<file path="config.mk">
export PLATFORM = ihp-sg13g2
export DESIGN_NAME = decoder_n_buffered_flat
export DESIGN_NICKNAME = d
export VERILOG_FILES = /design/src/rtl/decoder_n_buffered_if.sv /design/src/rtl/decoder_n_buffered.sv /design/src/flat_wrapper.sv
export SDC_FILE = /design/constraint.sdc
export NUM_CORES = 1
export LEC_CHECK = 0
export BUFFER_PORTS_ARGS = -buffer_cell sg13g2_buf_2
export CORE_MARGIN = 17
export CORE_UTILIZATION = 40
export CTS_CLUSTER_DIAMETER = 150
export DETAILED_ROUTE_END_ITERATION = 10
export PLACE_DENSITY = 0.75
export SLEW_MARGIN = 20
export SYNTH_ARGS = -nofsm -noshare
export SYNTH_HDL_FRONTEND = slang
export SYNTH_SLANG_ARGS = --single-unit
</file>
<file path="constraint.sdc">
create_clock -name CLK -period 0.9 [get_ports CLK]
set_input_delay 0.18 -clock CLK [delete_from_list [all_inputs] [get_ports CLK]]
set_output_delay 0.18 -clock CLK [all_outputs]
set_load 0.005 [all_outputs]
</file>
<file path="src/rtl/decoder_n_buffered_if.sv">
// -----------------------------------------------------------------------------
// decoder_n_buffered_if
//   Bundles the three handshake channels of decoder_n_buffered:
//     in_data/in_valid/in_ready     data token channel
//     s_data/s_valid/s_ready        destination select channel
//     out_data/out_valid/out_ready  NOUT output channels, slice k = [k*W +: W]
//   Modports:
//     master - the producer/consumer environment around the decoder
//     slave  - the decoder itself
//   Parameters: W (data width), NOUT (output count), SW (select width,
//   max(1, clog2(NOUT))).
// -----------------------------------------------------------------------------
interface decoder_n_buffered_if #(
  parameter int W    = 9,
  parameter int NOUT = 2,
  parameter int SW   = (NOUT > 2) ? $clog2(NOUT) : 1
) ();
  logic [W-1:0]      in_data;
  logic              in_valid;
  logic              in_ready;
  logic [SW-1:0]     s_data;
  logic              s_valid;
  logic              s_ready;
  logic [NOUT*W-1:0] out_data;
  logic [NOUT-1:0]   out_valid;
  logic [NOUT-1:0]   out_ready;

  modport master (
    output in_data, in_valid, s_data, s_valid, out_ready,
    input  in_ready, s_ready, out_data, out_valid
  );

  modport slave (
    input  in_data, in_valid, s_data, s_valid, out_ready,
    output in_ready, s_ready, out_data, out_valid
  );
endinterface

</file>
<file path="src/rtl/decoder_n_buffered.sv">
// -----------------------------------------------------------------------------
// decoder_n_buffered
//   Routes each data token to the output named by the matching select token.
//   Every output owns a DEPTH-entry FIFO, so a stalled output never blocks
//   traffic to the others. Select values >= NOUT consume and discard the token.
//
//   Ports:
//     CLK       rising-edge clock
//     _RESET    asynchronous active-low reset
//     bus       decoder_n_buffered_if.slave (data, select and output channels)
//     err       (optional) sticky flag, set by any dropped token
//     drop_cnt  (optional) saturating count of dropped tokens
//
//   Optional feature: define DECODER_N_BUFFERED_ERR_EN to add err/drop_cnt.
// -----------------------------------------------------------------------------
module decoder_n_buffered #(
  parameter int W     = 9,
  parameter int NOUT  = 2,
  parameter int DEPTH = 2
) (
  input  logic                 CLK,
  input  logic                 _RESET,
  decoder_n_buffered_if.slave  bus
`ifdef DECODER_N_BUFFERED_ERR_EN
  ,
  output logic                 err,
  output logic [7:0]           drop_cnt
`endif
);

  localparam int SW = (NOUT > 2) ? $clog2(NOUT) : 1;
  localparam int PW = (DEPTH > 1) ? $clog2(DEPTH) : 1;
  localparam int CW = $clog2(DEPTH + 1);

  logic [W-1:0]  mem    [NOUT][DEPTH];
  logic [PW-1:0] rd_ptr [NOUT];
  logic [PW-1:0] wr_ptr [NOUT];
  logic [CW-1:0] cnt    [NOUT];

  logic [SW-1:0]   sel;
  logic            in_range;
  logic            sel_full;
  logic            xfer;
  logic [NOUT-1:0] push;
  logic [NOUT-1:0] pop;

  assign sel = bus.s_data;

  function automatic logic [PW-1:0] ptr_inc(input logic [PW-1:0] p);
    return (p == PW'(DEPTH - 1)) ? '0 : p + 1'b1;
  endfunction

  // Acceptance looks only at the registered fill level, never at out_ready,
  // so a full FIFO stays closed even in the cycle it pops.
  always_comb begin
    // NOTE: every always_comb output gets a default first so no path can infer a latch.
    in_range = 1'b0;
    sel_full = 1'b0;
    push     = '0;
    pop      = '0;
    for (int k = 0; k < NOUT; k++) begin
      if (int'(sel) == k) begin
        in_range = 1'b1;
        sel_full = (cnt[k] == CW'(DEPTH));
      end
    end
    xfer = _RESET && bus.in_valid && bus.s_valid && !(in_range && sel_full);
    for (int k = 0; k < NOUT; k++) begin
      push[k] = xfer && (int'(sel) == k);
      pop[k]  = (cnt[k] != '0) && bus.out_ready[k];
    end
  end

  assign bus.in_ready = xfer;
  assign bus.s_ready  = xfer;

  always_comb begin
    bus.out_valid = '0;
    bus.out_data  = '0;
    for (int k = 0; k < NOUT; k++) begin
      bus.out_valid[k]       = (cnt[k] != '0);
      bus.out_data[k*W +: W] = mem[k][rd_ptr[k]];
    end
  end

  always_ff @(posedge CLK or negedge _RESET) begin
    if (!_RESET) begin
      for (int k = 0; k < NOUT; k++) begin
        rd_ptr[k] <= '0;
        wr_ptr[k] <= '0;
        cnt[k]    <= '0;
        // NOTE: storage is reset because out_data is read straight from it and must be 0 in reset.
        for (int d = 0; d < DEPTH; d++) mem[k][d] <= '0;
      end
    end else begin
      for (int k = 0; k < NOUT; k++) begin
        // NOTE: state uses non-blocking assignments so every FIFO sees pre-edge values.
        if (push[k]) begin
          mem[k][wr_ptr[k]] <= bus.in_data;
          wr_ptr[k]         <= ptr_inc(wr_ptr[k]);
        end
        if (pop[k]) rd_ptr[k] <= ptr_inc(rd_ptr[k]);
        case ({push[k], pop[k]})
          2'b10:   cnt[k] <= cnt[k] + 1'b1;
          2'b01:   cnt[k] <= cnt[k] - 1'b1;
          default: cnt[k] <= cnt[k];
        endcase
      end
    end
  end

`ifdef DECODER_N_BUFFERED_ERR_EN
  logic drop;
  assign drop = xfer && !in_range;

  always_ff @(posedge CLK or negedge _RESET) begin
    if (!_RESET) begin
      err      <= 1'b0;
      drop_cnt <= '0;
    end else if (drop) begin
      err <= 1'b1;
      if (drop_cnt != 8'hFF) drop_cnt <= drop_cnt + 1'b1;
    end
  end
`endif

endmodule

</file>
<file path="src/flat_wrapper.sv">
// flat-port wrapper written by rule: the top's interface ports become plain ports
module decoder_n_buffered_flat 
#(
  parameter int W     = 9,
  parameter int NOUT  = 2,
  parameter int DEPTH = 2
)
  (CLK, _RESET, bus_in_data, bus_in_valid, bus_s_data, bus_s_valid, bus_out_ready, bus_in_ready, bus_s_ready, bus_out_data, bus_out_valid);
  decoder_n_buffered_if #(.W(W), .NOUT(NOUT)) bus_i ();
  input  logic CLK;
  input  logic _RESET;
  input wire logic [$bits(bus_i.in_data)-1:0] bus_in_data;
  input wire logic [$bits(bus_i.in_valid)-1:0] bus_in_valid;
  input wire logic [$bits(bus_i.s_data)-1:0] bus_s_data;
  input wire logic [$bits(bus_i.s_valid)-1:0] bus_s_valid;
  input wire logic [$bits(bus_i.out_ready)-1:0] bus_out_ready;
  output wire logic [$bits(bus_i.in_ready)-1:0] bus_in_ready;
  output wire logic [$bits(bus_i.s_ready)-1:0] bus_s_ready;
  output wire logic [$bits(bus_i.out_data)-1:0] bus_out_data;
  output wire logic [$bits(bus_i.out_valid)-1:0] bus_out_valid;
  assign bus_i.in_data = bus_in_data;
  assign bus_i.in_valid = bus_in_valid;
  assign bus_i.s_data = bus_s_data;
  assign bus_i.s_valid = bus_s_valid;
  assign bus_i.out_ready = bus_out_ready;
  assign bus_in_ready = bus_i.in_ready;
  assign bus_s_ready = bus_i.s_ready;
  assign bus_out_data = bus_i.out_data;
  assign bus_out_valid = bus_i.out_valid;
  decoder_n_buffered #(.W(W), .NOUT(NOUT), .DEPTH(DEPTH)) u_core (.CLK(CLK), ._RESET(_RESET), .bus(bus_i));
endmodule
</file>
Word level (Yosys, flattened, before mapping):

Cells that the tools add are included.

* input port bits: 16
* output and inout bits: 22
* register bits: 44

* multiplexer cells: 19
* reduce and logical (&&, ||, !) cells: 14
* equal/unequal tests: 6
* bitwise gates (word level): 5
* $add $sub $neg: 8
* order comparisons: 6

Operators with widths (number)
* 9-bit 2-to-1 mux: 8
* 18-bit bitwise mux: 2
* 9-bit demux with 1-bit select: 2
* 1-bit logical AND: 9
* 2-bit equality test (second input constant): 4
* 2-bit greater-or-equal comparator (second input constant): 4
* 1-bit inverter with 2-bit output: 4
* 2-bit case mux with 2 select lines: 2
* 2-bit nonzero test: 4
* 1-bit 2-to-1 mux: 5
* 1-bit adder (second input constant): 4
* 2-bit by 1-bit adder with 2-bit output (second input constant): 2
* 2-bit by 1-bit equality test with 1-bit output (second input constant): 2
* 2-bit by 1-bit less-than comparator with 1-bit output (second input constant): 2
* 2-bit by 1-bit subtractor with 2-bit output (second input constant): 2
* 1-bit zero test: 1
* 1-bit inverter: 1

Longest topological paths before layout:

Gate-level depths: netlist of run 1.

* depth after elaboration: 7
* mapped depth: 4
* gate-level depth less buffers: 4

Worst setup path after synthesis of run 1:

Ideal clock, no wire load.

* path kind: input to register
* from: input bus_s_valid
* to: register u_core.mem[18] (netlist bit)
* path buffers: 1
* stages: 4
* data required time: 0.778 ns
* slack: -0.016 ns
* arrival time: 0.794 ns
* cell sequence: nand3_1 -> nor4_2 -> buf_8 -> mux2_1

* cells in the longest elaborated chain, start to end: 3

Ends and longest elaborated chain
* start: declaration: line flat_wrapper.sv:15 `input wire logic [$bits(bus_i.s_valid)-1:0] bus_s_valid;`
* 1-bit logical AND (2 in series): line decoder_n_buffered.sv:67 `xfer = _RESET && bus.in_valid && bus.s_valid && !(in_range && sel_full);`
* 1-bit logical AND: line decoder_n_buffered.sv:69 `push[k] = xfer && (int'(sel) == k);`
* end signal: indexed assignment: line decoder_n_buffered.sv:99 `mem[k][wr_ptr[k]] <= bus.in_data;`
* end: declaration: line decoder_n_buffered.sv:35 `logic [W-1:0] mem [NOUT][DEPTH];`

Every way passes these cells.
A chain may end at the register's enable or synchronous reset.

Worst setup path after layout of run 1:

* from: register u_core.cnt[3] (netlist bit)
* to: output bus_in_ready

* cells in the longest elaborated chain, start to end: 4

Ends and longest elaborated chain
* start: declaration: line decoder_n_buffered.sv:38 `logic [CW-1:0] cnt [NOUT];`
* start signal: indexed assignment: line decoder_n_buffered.sv:104 `2'b10: cnt[k] <= cnt[k] + 1'b1;`
* start signal: indexed assignment: line decoder_n_buffered.sv:105 `2'b01: cnt[k] <= cnt[k] - 1'b1;`
* start signal: indexed assignment: line decoder_n_buffered.sv:106 `default: cnt[k] <= cnt[k];`
* 2-bit equality test: line decoder_n_buffered.sv:64 `sel_full = (cnt[k] == CW'(DEPTH));`
* 1-bit 2-to-1 mux: line decoder_n_buffered.sv:62 `if (int'(sel) == k) begin`
* 1-bit zero test: line decoder_n_buffered.sv:67
* 1-bit logical AND: line decoder_n_buffered.sv:67
* end: declaration: line flat_wrapper.sv:17 `output wire logic [$bits(bus_i.in_ready)-1:0] bus_in_ready;`

Every way passes these cells.

==> impl_results.md, run 1 <==
- DRT iter0 DRCs: slightly below 60
- Worst skew pair latency: about 220 ps
- Detailed Routing Iterations Pass 1: 4
- Register area share after synthesis: 57.5%
- Pwr dens: approximately 1400 nW/µm²
- Ys Warns: 1
- Largest net degree at the start of global routing: 9
- RSZ-0062 raised after global routing: true
- Max-fanout violation count: 0
- Dpl cell area: around 4300 µm²
- Rows: 25
- Worst-Margin Slew: around 220 ps
- Cell area after synthesis: around 3700 µm²
- Die Wd: approximately 130 µm
- Peak fanout along the critical path: 2
- Top delay family on crit path: flip-flops
- Initial Util: 41.1%
- Average size of a mapped cell: 24.6 µm²
- Post-synth top area cell: dfrbpq_1
- Placed cells: ~220
- Routed wire length: 6.09 mm
- Fmax: approximately 1000 MHz
- Nets: around 260
- Post-DP HPWL: ~4.7 mm
- Outcome: finished with violations
- Tmin final: 1000 ps
- Grt ovf: 0
- CTS tree: done
- Post-Route Setup TNS: -2150 ps
- Area contributors post-synth: dfrbpq_1, mux2_1, buf_8
- Wire length per cell: about 25 µm
- Max-slew violations: 0
- Post-route antenna net violation count: 0
- Final setup margin: -101 ps
- Worst slew margin: 91.2%
- CP max stage cell: dfrbpq_1
- Clock skew: ~3.8 ps
- Failing checks: setup timing
- Hold Path Class: input pin to register
- VDD IR max: between 6 and 7 mV
- Total track usage: 4.97%
- Max Cap Viol: 0
- CTS Buffer Depth: 2
- Final setup vio count: 57
- Buffers on Ports: 37
- Critical Path Sink Type: output pin
- Global-route wire length before repair: ~9.3 mm
- Final Hold Viols: 0
- P&R area growth vs syn: 24.5%
- Final period util: 111%
- Antenna fix cells: 0
- Die area: between 15000 and 20000 µm²
- Initial antenna violation count: 0
- Crit path top cell by count: buf_2
- Tap cells: 0
- P_leak: ~0.31 µW
- Worst Path Buf+Inv: 2
- Syn_nets: around 170
- Vias in the first global route: roughly 1500
- Core Region: 9120 µm²
- #FFs+latches synth: 44
- IO Count: 38
- Hold buffers post-CTS: 0
- Max incr delay on CP: 180 ps
- Library cells used by synthesis: 25
- Clock tree sinks: 44
- Worst Setup Path Type: register to output pin
- Worst Setup Start Kind: register
- CTS root buffer: buf_4
- Share of the synthesized area in the top cell type: 57.5%
- Most common cell after layout, fill and taps aside: mux2_1
- Non-Filler Instances: between 200 and 250
- CP arrival: just over 800 ps
- Cell Chain, Critical Path: nor2b_2 > buf_2 > mux2_1 > nor2_2 > buf_2
- Share of cells above drive strength 1: approximately a third
- Final routed DRC violation total: 0
- Post-Synthesis Cells: roughly 150
- Avg Vias per Cell: around 5.7
- H-tree levels: 3
- Gpl congestion: 0.528
- Finished Cell Area: between 4000 and 5000 µm²
- Via count: roughly 1400
- CTS buffer count: 9
- Clk slew on worst S/H paths: approximately 40 ps
- CP Data Required Time: 720 ps
- Most frequent cells in the layout: mux2_1, buf_2, dfrbpq_1
- Die height: 131 µm
## cell type report
class	count	area (µm²)
inverter	4	23.6
clock buffer	9	131
fill	513	4450
sequential	44	2160
timing repair buffer	83	842
clock inverter	4	21.8
multi-input combinational	97	1480
## metrics by stage
step	power, µW	util [%]	hold WS [ps]	worst slack [ps]
finish	6550	51.1	168	-101
CTS	6530	49.6	158	-118
global route	6890	51.1	143	-184
floorplan	4900	-	277	-15.9
detailed placement	5640	46.9	310	-139
global placement	5610	46.9	308	-119
## worst register-to-register path, delay by kind of cell (launching register included)
family	cells	stage delay (ps)
buffers and inverters	3	290
and+or+nand+nor	2	250
DFF	1	180
muxes	1	130
## timing repair
action	in CTS	in global routing
setup buffers	4	8
resized for setup	15	12
pin swaps	3	1
endpoints found under the setup margin	31	58
## cells by family (layout without fill, tap and decap cells)
family                 after synthesis  after routing  synth area share, %
multiplexers                        55             55                 26.6
flip-flops                          44             44                 57.5
AND/OR/NAND/NOR                     34             34                 9.83
buffers and inverters               11            100                 3.44
AO/OA/AOI/OAI                        5              5                 1.40
XOR/XNOR                             3              3                 1.16
## synthesized netlist by cell type
library cell and n:
mux2_1 55, dfrbpq_1 44, nand3_1 6, inv_1 4
nand2_1 4, buf_1 3, buf_8 3, nand2b_1 3
nand3b_1 3, nand4_1 3, nor2_1 3, xnor2_1 3
a22oi_1 2, nor2b_1 2, nor4_2 2, o21ai_1 2
or4_2 2, a21o_1 1, and2_1 1, and3_1 1
and4_1 1, buf_4 1, nor3_1 1, nor3_2 1
or2_1 1
## layer usage
layer   GRT usage (%)  routed length, µm  vias up  share of wire, %
Metal1              -                  -      763                 -
Metal2           11.9               3230      593                53
Metal3           8.44               2780       16                46
Metal4              0                 76        0               1.2
Metal5              0                  0        -                 0
## worst paths after layout
path                                               to  cells past startpoint                 startpoint  slack [ps]
max                                      bus_in_ready                      5  u_core.cnt[3]$_DFFE_PN0P_        -100
min                        u_core.mem[30]$_DFFE_PN0P_                      2             bus_in_data[3]         170
max reg2reg                 u_core.mem[6]$_DFFE_PN0P_                      6  u_core.cnt[1]$_DFFE_PN0P_         -70
min reg2reg                 u_core.mem[2]$_DFFE_PN0P_                      1  u_core.mem[2]$_DFFE_PN0P_         320
max in group asynchronous  u_core.mem[11]$_DFFE_PN0P_                      4                     _RESET         110
min in group asynchronous  u_core.mem[22]$_DFFE_PN0P_                      2                     _RESET         280
## state kept, by name, indices dropped and copies added, names as in the netlist
| name | cells |
|---|---|
| u_core.mem | 36 |
| u_core.cnt | 4 |
| u_core.rd_ptr | 2 |
| u_core.wr_ptr | 2 |
## report_power, final
part	switching [µW]	internal [µW]	total (µW)
sequential	271	3710	3980
clock	409	380	790
combinational	554	1230	1780
No activity file was read; power rests on OpenSTA's default activity.
==> run 2: changes to the inputs <==
--- a/config.mk
+++ b/config.mk
@@ -6,11 +6,14 @@
 export NUM_CORES = 1
 export LEC_CHECK = 0
 export BUFFER_PORTS_ARGS = -buffer_cell sg13g2_buf_2
+export CAP_MARGIN = 20
+export CELL_PAD_IN_SITES_DETAIL_PLACEMENT = 0
+export CELL_PAD_IN_SITES_GLOBAL_PLACEMENT = 1
 export CORE_MARGIN = 17
 export CORE_UTILIZATION = 40
 export CTS_CLUSTER_DIAMETER = 150
 export DETAILED_ROUTE_END_ITERATION = 10
-export PLACE_DENSITY = 0.75
+export PLACE_DENSITY = 0.84
 export SLEW_MARGIN = 20
 export SYNTH_ARGS = -nofsm -noshare
 export SYNTH_HDL_FRONTEND = slang
==> run 2 against run 1 <==
The run still ends with setup timing unresolved. Sequential cell count stayed put. Routed wire length is 8.7% higher. Register-to-register slack got worse by 20 ps. Final cell count rose by 0.41%. Highest routed layer unchanged.
==> impl_results.md, run 2 (synthesized netlist as in run 1, its figures left out) <==
- DRT Metal2 WL: 3.56 mm (+10%)
- Initial Util: 41.1% (unchanged)
- Cell Chain, Critical Path: nor2b_2 > buf_2 > nor4_2 > buf_4 > mux2_1
- Detailed Routing Iterations Pass 1: 4 (unchanged)
- Avg Vias per Cell: 5.85 (+2.7%)
- Largest net degree at the start of global routing: 9 (unchanged)
- Tap cells: 0 (unchanged)
- CTS tree: done
- R2r endpoint: u_core.mem[34]$_DFFE_PN0P_
- Part of the power in combinational logic: 27.4% (+0.2 points)
- Failing checks: setup timing
- Die height: 131 µm (unchanged)
- Most frequent cells in the layout: mux2_1, buf_2, dfrbpq_1
- Post-Route Setup TNS: -2090 ps (+66.7 ps)
- Non-Filler Instances: 242 (+0.41%)
- Dpl cell area: 4300 µm² (+0.38%)
- Power Total: 6610 µW (+0.85%)
- Max reg flops: 36 (unchanged)
- Share of cells above drive strength 1: 32.6% (-0.55 points)
- DR WL Metal4: 36 µm (-53%)
- P&R area growth vs syn: 24.4% (about the same)
- Worst skew pair latency: 220 ps (about the same)
- Largest register by flop count: u_core.mem
- Initial antenna violation count: 0 (unchanged)
- RSZ-0062 raised after global routing: true
- Wire length per cell: 27.3 µm (+8.3%)
- Routed wire length: 6.62 mm (+8.7%)
- Clock skew: 3.31 ps (-0.478 ps)
- Worst-Margin Slew: 216 ps (-5.55 ps)
- Rows: 25 (unchanged)
- Core Region: 9120 µm² (unchanged)
- Worst Setup Start Kind: register
- Proportion of power drawn by flip-flops and latches: 60.5% (-0.2 points)
- Most common cell after layout, fill and taps aside: mux2_1
- Grt ovf: 0 (unchanged)
- Hold Crit Start: bus_in_data[2]
- Clock Power Share: 12.1% (about the same)
- Hold path cells: 2 (unchanged)
- NetSw: 1290 µW (+4.7%)
- Placed cells: 217 (+0.46%)
- Clk slew on worst S/H paths: 40 ps (about the same)
- Nets: 256 (+0.39%)
- Final routed DRC violation total: 0 (unchanged)
- Vias in the first global route: 1552 (+5.6%)
- Metal3 wire len: 3.02 mm (+8.9%)
- Hold Path Class: input pin to register
- Final setup vio count: 49 (-14%)
- IO Count: 38 (unchanged)
- Total track usage: 5.40% (+0.42 points)
- CP max stage cell: dfrbpq_1
- Die area: 17100 µm² (unchanged)
- Dpl ws: -134 ps (+4.91 ps)
- Max Cap Viol: 0 (unchanged)
- R2r worst-path depth: 5 (-1)
- Fill cell count: 508 (-0.97%)
- Die Wd: 131 µm (unchanged)
- Worst Setup Path Type: register to register
- R2R Path Start: u_core.cnt[3]$_DFFE_PN0P_
- Max-slew violations: 0 (unchanged)
- Max incr delay on CP: 180 ps (about the same)
- CTS Buffer Depth: 2 (unchanged)
- Final Hold Viols: 0 (unchanged)
- Hold Path Sink: u_core.mem[20]$_DFFE_PN0P_
- Fmax: 1010 MHz (+0.68%)
- Highest routing layer actually used: Metal4
- Clock tree sinks: 44 (unchanged)
- Pwr dens: 1420 nW/µm² (+0.93%)
- Via count: 1415 (+3.1%)
- Regs by FF count: u_core.mem (36), u_core.cnt (4)
- CP Data Required Time: 1000 ps (+280 ps)
- Pint: 5320 µW (about the same)
- Antenna fix cells: 0 (unchanged)
- Outcome: finished with violations
- Reg-to-reg slack, setup: -90 ps (-20 ps)
- CTS buffer count: 9 (unchanged)
- Gpl congestion: 0.490 (-7.3%)
- Final setup margin: -94.4 ps (+6.73 ps)
- Post-route antenna net violation count: 0 (unchanged)
- Post-DP HPWL: 4.90 mm (+5.0%)
- Critical Path Sink Type: register
- Global-route wire length before repair: 10.3 mm (+10%)
- Tmin final: 994 ps (-6.73 ps)
- Finished Cell Area: 4660 µm² (about the same)
- Peak fanout along the critical path: 5 (+3)
- H-tree levels: 3 (unchanged)
- VDD IR max: 7.22 mV (+7.6%)
- P_leak: 0.309 µW (about the same)
- Max-fanout violation count: 0 (unchanged)
- DRT iter0 DRCs: 90 (+53%)
- Buffers on Ports: 37 (unchanged)
- CP arrival: 1100 ps (+280 ps)
- Net Sw Frac: 19.5% (+0.71 points)
- Worst slew margin: 91.4% (+0.22 points)
- Final period util: 110% (-0.75 points)
- CTS root buffer: buf_4
- Hold buffers post-CTS: 0 (unchanged)
## run 2: repair_timing
action | CTS | global route
cloned | 0 | 0
setup endpoints to repair | 46 | 59
pin swaps | 5 | 5
setup buffers | 10 | 3
resized for setup | 17 | 8
hold endpoints to repair | 0 | 0
## run 2: worst max-delay path by stage
stage / startpoint / slack, ps / cells past startpoint / to
6_report: u_core.cnt[3]$_DFFE_PN0P_ / -90 / 5 / u_core.mem[34]$_DFFE_PN0P_
5_1_grt: u_core.cnt[3]$_DFFE_PN0P_ / -150 / 5 / u_core.mem[30]$_DFFE_PN0P_
4_1_cts: u_core.cnt[3]$_DFFE_PN0P_ / -80 / 5 / u_core.mem[26]$_DFFE_PN0P_
3_5_place_dp: _RESET / -130 / 5 / u_core.mem[24]$_DFFE_PN0P_
3_3_place_gp: _RESET / -130 / 5 / u_core.mem[33]$_DFFE_PN0P_
2_1_floorplan: bus_s_valid / -20 / 4 / u_core.mem[18]$_DFFE_PN0P_
## run 2: critical path: cells and delay by family (launching register included)
| family | cells | cell delay (ps) |
|---|---|---|
| mux | 1 | 170 |
| flops | 1 | 180 |
| simple gates | 2 | 260 |
| buf+inv | 2 | 260 |
## run 2: layout make-up
| class | count | area (µm²) | share of cell area [%] |
|---|---|---|---|
| sequential | 44 | 2160 | 46.4 |
| multi-input combinational | 97 | 1480 | 31.9 |
| timing repair buffer | 84 | 838 | 18.0 |
| clock buffer | 9 | 131 | 2.80 |
| inverter | 4 | 23.6 | 0.506 |
| clock inverter | 4 | 21.8 | 0.467 |
## run 2: power groups by stage
stage	Combinational [µW]	Sequential [µW]	Clock [µW]
global placement	1640	3990	0
finish	1810	4000	802
global route	1990	4060	891
detailed placement	1660	4010	0
floorplan	1010	3890	0
CTS	1820	3990	819
## run 2: per-stage QoR
| stage | hold WS (ps) | utilization [%] |
|---|---|---|
| 6_report | 172 | 51.1 |
| 5_1_grt | 157 | 51.1 |
| 4_1_cts | 163 | 50.5 |
| 3_5_place_dp | 311 | 47.1 |
| 3_3_place_gp | 308 | 47.1 |
| 2_1_floorplan | 277 | - |
## run 2: routing by layer
layer | vias up | global-route usage, %
Metal1 | 762 | -
Metal3 | 8 | 8.83
Metal4 | 0 | 0
Metal5 | - | 0
Metal2 | 645 | 13.3
==> run 3: changes to the inputs <==
--- a/config.mk
+++ b/config.mk
@@ -9,6 +9,7 @@
 export CAP_MARGIN = 20
 export CELL_PAD_IN_SITES_DETAIL_PLACEMENT = 0
 export CELL_PAD_IN_SITES_GLOBAL_PLACEMENT = 1
+export CORE_ASPECT_RATIO = 0.8
 export CORE_MARGIN = 17
 export CORE_UTILIZATION = 40
 export CTS_CLUSTER_DIAMETER = 150
==> run 3 against run 2 <==
Sequential cell count is the same. Combinational power is essentially flat. Critical path type is now register to output pin. Critical endpoint is now bus_in_ready. Global-route usage grew 0.15 points. Total power shrank 0.16%. The run still ends with setup timing unresolved. Largest cell class unchanged. Critical path depth is the same. Clock-buffer cell count is the same. Routed wire length shrank 1.8%.
==> impl_results.md, run 3 (synthesized netlist as in run 1, its figures left out) <==
- Gpl congestion: 0.490 (about the same)
- CTS buffer count: 9 (unchanged)
- Top delay family on crit path: flip-flops
- Critical Path Sink Type: output pin
- Post-Route Setup TNS: -1950 ps (+142 ps)
- Tap cells: 0 (unchanged)
- Vias in the first global route: 1577 (+1.6%)
- Cell Chain, Critical Path: nor2b_2 > buf_2 > mux2_1 > nor2_2 > buf_2
- Total track usage: 5.55% (+0.15 points)
- CTS root buffer: buf_4
- Peak fanout along the critical path: 2 (-3)
- Nets: 259 (+1.2%)
- Avg Vias per Cell: 5.73 (-2.0%)
- Largest register by flop count: u_core.mem
- Crit. path cell count: 5 (unchanged)
- Detailed Routing Iterations Pass 1: 4 (unchanged)
- Outcome: finished with violations
- Reg-to-reg slack, setup: -80 ps (about the same)
- Die height: 121 µm (-7.8%)
- Most common cell after layout, fill and taps aside: mux2_1
- CP Data Required Time: 720 ps (-280 ps)
- RSZ-0062 raised after global routing: true
- Worst-Margin Slew: 227 ps (+10.5 ps)
- Hold Path Class: input pin to register
- Clock tree sinks: 44 (unchanged)
- Core Region: 8940 µm² (-1.9%)
- Tmin final: 1030 ps (+39.7 ps)
- Die area: 17100 µm² (+0.24%)
- Final Hold Viols: 0 (unchanged)
- VDD IR max: 7.36 mV (+1.8%)
- Final routed DRC violation total: 0 (unchanged)
- CTS tree: done
- Hold path cells: 2 (unchanged)
- Initial antenna violation count: 0 (unchanged)
- Worst Setup Path Type: register to output pin
- Post-route antenna net violation count: 0 (unchanged)
- Share of cells above drive strength 1: 33.5% (+0.82 points)
- Pwr dens: 1410 nW/µm² (-0.74%)
- Antenna fix cells: 0 (unchanged)
- Rows: 22 (-12%)
- Clk slew on worst S/H paths: 50 ps (about the same)
- Grt ovf: 0 (unchanged)
- Regs by FF count: u_core.mem (36), u_core.cnt (4)
- Routed wire length: 6.50 mm (-1.8%)
- Fill cell count: 492 (-3.1%)
- R2r endpoint: u_core.mem[33]$_DFFE_PN0P_
- Post-DP HPWL: 4.75 mm (-3.0%)
- Buffers on Ports: 37 (unchanged)
- FF/Latch Area: 2160 µm² (about the same)
- Die Wd: 142 µm (+8.7%)
- CP max stage cell: dfrbpq_1
- Dpl ws: -148 ps (-14.1 ps)
- Final setup margin: -134 ps (-39.7 ps)
- Finished Cell Area: 4690 µm² (+0.58%)
- R2r worst-path depth: 5 (unchanged)
- Fmax: 967 MHz (-3.8%)
- Max reg flops: 36 (unchanged)
- Worst Path Buf+Inv: 2 (unchanged)
- Via count: 1404 (-0.78%)
- Worst skew pair latency: 230 ps (about the same)
- Initial Util: 41.9% (+0.81 points)
- CTS Buffer Depth: 2 (unchanged)
- Worst Setup Start Kind: register
- Final period util: 115% (+4.4 points)
- P&R area growth vs syn: 25.1%
- Worst slew margin: 91.0% (-0.42 points)
- Max Cap Viol: 0 (unchanged)
- Most frequent cells in the layout: mux2_1, buf_2, dfrbpq_1
- Hold Crit Start: bus_in_data[5]
- Clock skew: 5.94 ps (+2.62 ps)
- P_leak: 0.298 µW (-3.6%)
- Wire length per cell: 26.5 µm (-3.0%)
- Dpl cell area: 4290 µm² (about the same)
- CP arrival: 850 ps (-250 ps)
- Global-route wire length before repair: 10.2 mm (-1.1%)
- Failing checks: setup timing
- Hold WS: 159 ps (-13.0 ps)
- Crit path top cell by count: buf_2
- Max-fanout violation count: 0 (unchanged)
- Hold buffers post-CTS: 0 (unchanged)
- DRT iter0 DRCs: 26 (-71%)
- Max incr delay on CP: 180 ps (about the same)
- IO Count: 38 (unchanged)
- R2R Path Start: u_core.cnt[3]$_DFFE_PN0P_
- Area taken by multi-input logic gates: 1480 µm² (-0.49%)
- Final setup vio count: 47 (-4.1%)
- Largest net degree at the start of global routing: 9 (unchanged)
- Max-slew violations: 0 (unchanged)
- H-tree levels: 3 (unchanged)
- Hold Path Sink: u_core.mem[23]$_DFFE_PN0P_
-- run 3: changes by cell type in the layout (fill, tap and decap cells not counted), sizes merged --
cell / previous run / this run
buf: 93 / 96
-- run 3: layer usage --
layer / GRT usage, % / part of all wire (%) / wire [µm]
Metal5: 0 / 0 / 0
Metal4: 0 / 0.29 / 19
Metal3: 9.70 / 48 / 3110
Metal2: 12.8 / 52 / 3370
-- run 3: what timing repair did --
| action | 4_1_cts | 5_1_grt |
|---|---|---|
| pin swaps | 4 | 3 |
| gates resized for setup | 18 | 9 |
| setup endpoints to repair | 35 | 57 |
| cloned | 0 | 0 |
| setup buffers | 7 | 10 |
-- run 3: power by group --
part	total, µW	switching [µW]	internal (µW)
combinational	1810	574	1240
sequential	3980	273	3710
clock	808	427	380
-- run 3: stage by stage --
stage | util [%] | instances | power [µW]
after detailed placement | 48.0 | 216 | 5680
after global placement | 48.0 | 216 | 5640
after floorplan | - | 152 | 4900
after CTS | 51.2 | 236 | 6640
final | 52.4 | 245 | 6600
after global routing | 52.4 | 245 | 6950
-- run 3: layout make-up --
class / count / area share (%)
clock buffer: 9 / 2.79
inverter: 4 / 0.503
clock inverter: 4 / 0.465
sequential: 44 / 46.1
multi-input combinational: 97 / 31.5
timing repair buffer: 87 / 18.6
-- run 3: worst reg2reg max path, stage delays in order, from the launching register on --
cell and delay, ps:
dfrbpq_1 180, nor2b_2 90, buf_1 90, nor4_2 160, buf_4 170, mux2_1 170
-- run 3: how the worst max path moves through the flow --
stage,start,endpoint,slack (ps)
2_1_floorplan,bus_s_valid,u_core.mem[18]$_DFFE_PN0P_,-20
3_3_place_gp,bus_s_valid,u_core.mem[27]$_DFFE_PN0P_,-140
3_5_place_dp,bus_s_valid,u_core.mem[33]$_DFFE_PN0P_,-150
4_1_cts,u_core.cnt[3]$_DFFE_PN0P_,bus_in_ready,-140
5_1_grt,u_core.cnt[3]$_DFFE_PN0P_,bus_in_ready,-200
6_report,u_core.cnt[3]$_DFFE_PN0P_,bus_in_ready,-130
